`src/rtl/delay_line_reader.sv`:
```
// Per-transducer delay line: returns the drive word written DELAY updates ago, flagged valid only when enough history exists.
// Optional build macro DELAY_LINE_ZERO_FILL_EN: invalid results and SYNC force data_out to zero instead of holding.
module delay_line_reader #(
  parameter int DEPTH_W = 7,
  parameter int DATA_W  = 16
) (
  input  logic               clk,
  input  logic               rst_n,
  input  logic               update,
  input  logic               sync,
  input  logic [DEPTH_W-1:0] delay,
  input  logic [DATA_W-1:0]  data_in,
  output logic [DATA_W-1:0]  data_out,
  output logic               data_valid
);

  localparam int DEPTH = 1 << DEPTH_W;
  localparam logic [DEPTH_W-1:0] FILL_MAX = '1;
`ifdef DELAY_LINE_ZERO_FILL_EN
  localparam bit ZERO_FILL = 1'b1;
`else
  localparam bit ZERO_FILL = 1'b0;
`endif

  logic [DATA_W-1:0]  mem [DEPTH];
  logic [DEPTH_W-1:0] w;
  logic [DEPTH_W-1:0] fill;
  logic [DEPTH_W-1:0] w_eff;
  logic [DEPTH_W-1:0] fill_eff;
  logic [DEPTH_W-1:0] rd_addr;
  logic [DATA_W-1:0]  rd_data;
  logic [DATA_W-1:0]  out_next;
  logic [DATA_W-1:0]  out_p1;
  logic               vld_p1;
  logic               hit;

  function automatic logic [DEPTH_W-1:0] sat_inc(input logic [DEPTH_W-1:0] f);
    return (f == FILL_MAX) ? f : f + 1'b1;
  endfunction

  // A coincident SYNC restarts history before this update is evaluated.
  always_comb begin
    w_eff    = sync ? '0 : w;
    fill_eff = sync ? '0 : fill;
    rd_addr  = w_eff - delay;
    rd_data  = (delay == '0) ? data_in : mem[rd_addr];
    hit      = (fill_eff >= delay);
    out_next = hit ? rd_data : (ZERO_FILL ? '0 : out_p1);
  end

  always_ff @(posedge clk) begin
    if (update) begin
      mem[w_eff] <= data_in;
    end
  end

  // Stage p1: registered delayed word and its validity.
  always_ff @(posedge clk or negedge rst_n) begin
    if (!rst_n) begin
      w      <= '0;
      fill   <= '0;
      out_p1 <= '0;
      vld_p1 <= 1'b0;
    end else if (update) begin
      w      <= w_eff + 1'b1;
      fill   <= sat_inc(fill_eff);
      out_p1 <= out_next;
      vld_p1 <= hit;
    end else if (sync) begin
      w      <= '0;
      fill   <= '0;
      vld_p1 <= 1'b0;
      if (ZERO_FILL) begin
        out_p1 <= '0;
      end
    end
  end

  assign data_out   = out_p1;
  assign data_valid = vld_p1;

endmodule

```
`config.mk`:
```
export PLATFORM = ihp-sg13g2
export DESIGN_NAME = delay_line_reader
export DESIGN_NICKNAME = d
export VERILOG_FILES = /design/src/rtl/delay_line_reader.sv
export SDC_FILE = /design/constraint.sdc
export NUM_CORES = 2
export LEC_CHECK = 0
export BUFFER_PORTS_ARGS = -buffer_cell sg13g2_buf_2
export CAP_MARGIN = 20
export CORE_UTILIZATION = 40
export DETAILED_ROUTE_END_ITERATION = 8
export SLEW_MARGIN = 20
export SYNTH_ARGS = -nofsm -noshare
export SYNTH_HDL_FRONTEND = slang
export SYNTH_SLANG_ARGS = --single-unit
```
`constraint.sdc`:
```
create_clock -name clk -period 2 [get_ports clk]
set_input_delay 0.1 -clock clk [delete_from_list [all_inputs] [get_ports clk]]
set_output_delay 0.1 -clock clk [all_outputs]
set_load 0.02 [all_outputs]
```
=== Word-level counts from Yosys, hierarchy flattened ===
Memory sizes are Yosys's and may differ from the RTL's. A register that Yosys moved wholly into a read port is not among the register bits.
Cells that the tools add are included.
W data, S select, Z words.

* Register bits after elaboration: 15
* Memory bits (writable): 2048
* Input port bits: 27
* Output and inout port bits: 17
* Logic and storage cells: 21
* Memories: 1

{| class="wikitable"
|+ Memories
! memory !! words !! bits a word !! rd ports !! clocked after memory_dff !! write ports !! line !! source
|-
| mem || 128 || 16 || 1 || 1 || 1 || 25 || <nowiki>logic [DATA_W-1:0] mem [DEPTH];</nowiki>
|}

* Add/sub/neg operators: 3
* $lt $le $gt $ge: 1
* Eq/ne operators: 1
* Multiplexer cells: 9
* Reductions and logical operators: 3

{| class="wikitable"
|+ Operators with widths
! operator !! count
|-
| $mux W7 || 5
|-
| $add A7 B1 Y7 const B || 2
|-
| $eq A7 B7 Y1 const B || 1
|-
| $ge A7 B7 Y1 || 1
|-
| $sub A7 B7 Y7 || 1
|-
| $mux W1 || 4
|-
| $reduce_and A2 Y1 || 1
|-
| $reduce_bool A2 Y1 || 1
|-
| $logic_not A1 Y1 || 1
|}

=== Longest topological paths before layout ===
* Depth in word-level cells: 4
* Gate-level depth with buffers: 20
* Gate-level depth less buffers: 10

=== Worst setup path before layout ===
No wires, ideal clock.

* Path kind: register to register
* From: reg w[2]
* To: reg out_p1[6] (netlist: data_out[6]) (read register of mem)
* Setup time: 122 ps
* Arrival time: 1900 ps
* Data required time: 1878 ps
* Path slack: -22 ps
* Stages on the path, launching flop included: 19
* Path buffers: 9
* Clock period less this slack: 2022 ps
* Cell sequence: dfrbpq_1 > buf_8 > buf_16 > nor2b_2 > o21ai_1 > buf_2 > and2_1 > buf_8 > a221oi_1 > buf_4 > buf_16 > xor2_1 > buf_4 > buf_16 > buf_16 > mux2_1 > a221oi_1 > mux4_1 > o21ai_1

* Cells in the longest elaborated chain, start to end: 2

{| class="wikitable"
|+ Ends and longest elaborated chain
! item !! line !! source
|-
| start, declared || 26 || <nowiki>logic [DEPTH_W-1:0] w;</nowiki>
|-
| start signal, assigned || 65 || <nowiki>w <= w_eff + 1'b1;</nowiki>
|-
| $mux W7 || - ||
|-
| $sub A7 B7 Y7 || 45 || <nowiki>rd_addr = w_eff - delay;</nowiki>
|-
| end, declared || 33 || <nowiki>logic [DATA_W-1:0] out_p1;</nowiki>
|}

No other way between the ends.
A chain may end at the register's enable or synchronous reset.

=== Worst setup path after layout ===
* From: in sync
* To: reg out_p1[14] (netlist: data_out[14]) (read register of mem)

* Cells in the longest elaborated chain, start to end: 3
* Elaborated cells between the ends (all ways): 5
* Classes of those cells: add/sub: 1; order compare: 1; mux: 2; reduce/logical: 1

{| class="wikitable"
|+ Ends and longest elaborated chain
! item !! line !! source
|-
| start, declared || 10 || <nowiki>input logic sync,</nowiki>
|-
| $mux W7 || - ||
|-
| $ge A7 B7 Y1 || 47 || <nowiki>hit = (fill_eff >= delay);</nowiki>
|-
| $reduce_and A2 Y1 (no line) || - ||
|}

Several ways; a longest one is shown, not always the timed one.

==> impl_metrics.yaml <==
pwr:
  p_leak_nw: 15200
  power_mw: 107
  ir_worst_vdd_mv: 14.0
  power.density_nw_per_um2: 484
synth:
  ys_seq_area_share_pct: 58.1
  yosysUniqueCellTypes: 42
  synth_flop_cell: "dfrbpq_1"
  yosysWarnings: 1
  postSynthAreaPerCell_um2: 27.9
  syn_inst: 6282
  ys_ff_latch: 2079
  netlist_area_um2: 175000
global_routing:
  grt_pass1_wl_mm: 545
  grt_pass1_vias: 64500
  antenna_found_initial: 16
  grt_usage_pct: 9.81
  gr-total-overflow: 0
  grt_max_degree: 17
floorplanning:
  die_h_um: 697
  core_area_um2: 435000
  dieArea_um2: 486000
  die_width_um: 697
  rows: 174
  io_pins: 44
  start_util_pct: 40.3
  n_tap_cell: 0
sta:
  fin_ws_ps: -405
  max_freq_mhz: 416
  worstMarginPinSlew_ps: 407
  period_share_pct: 120
  final_hold_viol_count: 0
  slew_viol_final: 0
  finClkSkew_ps: 20.3
  setup_viol: 23
  hold_ws_ps: 174
  fin_crit_ps: 2410
  rsz0062_at_grt: "yes"
  max-slew-margin-rel_pct: 83.8
  drv_fanout: 1
clocking:
  path_clk_slew_ps: 30
  clockBufferDepth: 4
  clock_sinks: 2079
  htreeDepth: 6
  cts_tree: "built"
  clk_latency_ps: 470
  cts_buffers: 341
  root_buffer: "buf_16"
drt:
  dr.pass1.iters: 5
  wl_per_cell_um: 40.0
  drt-vias-per-instance: 6.16
  finalWirelength_mm: 379
  via_count: 58400
  drc: 0
  drt_iter0_drc: 2819
  drtAntennaViolNets: 0
finish:
  n_fill_cell: 22300
  most-common-layout-cells: "2104 x mux2_1, 2076 x dfrbpq_1, 2048 x tiehi, 655 x buf_1, 513 x mux4_1"
  drive_gt1_share_pct: 14.0
  final_common_cell: "mux2_1"
  nNetsFinal: 9486
  seqCellArea_um2: 102000
  syn2layout_area_growth_pct: 25.7
  multi_input_area_um2: 66000
  final_cells: 9474
setup_path:
  critPathCaptureType: "flop"
  cp-start-kind: "input pin"
  required_ps: 2340
  crit_start: "sync"
  critical_path_class: "input pin to flop"
  arrival_ps: 2740
  reg2reg_from: "w[0]$_DFF_PN0_"
  path_max_fanout: 8
  rrSetupSlack_ps: -400
run_status:
  violations: "max-fanout violations, negative setup slack"
  status: "finished, violations left"
place:
  io_buffers: 43
  gp_congestion: 0.563
  place_inst: 9032
  dp_hpwl_mm: 289
worst_hold_path:
  hold_path_class: "input pin to flop"
  hold_start: "data_in[8]"
flow_run:
  drv_cap: 0
==> stage by stage <==
step / TNS [ps] / utilization [%] / setup WS, ps / area, um^2
after CTS: -4600 / 50.5 / -334 / 220000
after global routing: -7310 / 50.6 / -497 / 220000
final: -5270 / 50.6 / -405 / 220000
after detailed placement: -42710 / 46.2 / -799 / 201000
after floorplan: -15.5 / - / -15.5 / 190000
after global placement: -44680 / 46.2 / -698 / 201000
==> cell families after synthesis <==
logic type                count (synthesis)  synth area share (%)
AOI/OAI and AO/OA                       408                  2.51
xor gates and xnor gates                 19                 0.157
buffers and inverters                   804                  4.44
DFF                                    2079                  58.1
muxes                                  2625                  33.0
other                                     1               0.00414
and+or+nand+nor                         346                  1.84
==> layout make-up <==
class	instances	share of cell area (%)
repair buffers	1580	9.82
multi-input cells	3398	29.9
inverters	11	0.0305
clock inverters	1	0.00247
clock buffers	353	7.26
flip-flops and latches	2079	46.2
diodes	4	0.00988
tie cells	2048	6.74
==> state kept, by name, summed over array words and instances (netlist names) <==
signal      cells
data_out       16
data_valid      1
fill            7
mem          2048
w               7
==> where the power goes <==
group	internal, mW	total, mW	switching (mW)
sequential	57.3	57.7	0.337
combinational	6.12	10.2	4.08
clock	25.7	38.8	13.1
total	89.1	107	17.5
==> layer usage <==
layer	GRT usage, %	wire, um	vias to the layer above
Metal5	0.0187	270	-
Metal4	0.552	10300	20
Metal2	22.1	190000	27500
Metal1	-	-	29900
Metal3	17.0	178000	888
==> synthesized netlist by cell type (all sizes together), types with 31 or more instances <==
library cell	n	area share, %
mux4	513	11
a22oi	199	1.2
nand4	38	0.24
dfrbpq	2079	58
a221oi	51	0.42
mux2	2112	22
and3	31	0.22
o21ai	86	0.44
nor2	76	0.32
a21oi	54	0.29
nand2	83	0.35
buf	793	4.4
==> worst max-delay path, cell delays in order <==
cell and delay [ps]:
buf_2 90, dlygate4sd3_1 480, buf_1 110, nand2b_1 110
o21ai_1 130, nor2_2 60, xnor2_1 100, buf_4 110
buf_16 90, buf_16 80, buf_16 80, buf_8 90
mux4_1 120, a22oi_1 160, and3_1 150, o21ai_1 280
buf_2 160, nand4_1 120, o21ai_1 100
==> worst paths after layout <==
| check | cells past startpoint | endpoint |
|---|---|---|
| worst max register to register | 17 | data_out[14]$_DFFE_PN0P_ |
| worst max-delay path | 19 | data_out[14]$_DFFE_PN0P_ |
| max in group asynchronous | 4 | data_out[12]$_DFFE_PN0P_ |
| worst min register to register | 1 | mem[29][6]$_DFFE_PP_ |
| worst min-delay path | 3 | mem[77][8]$_DFFE_PP_ |
| min in group asynchronous | 2 | data_out[0]$_DFFE_PN0P_ |
==> timing repair <==
item / CTS / global route
resized for setup: 243 / 60
endpoints found under the setup margin: 330 / 216
endpoints found under the hold margin: 143 / 0
setup buffers: 66 / 9
gates cloned: 0 / 0
pin swaps: 110 / 51
hold buffers: 20 / 0
No activity file was read; power rests on OpenSTA's default activity.
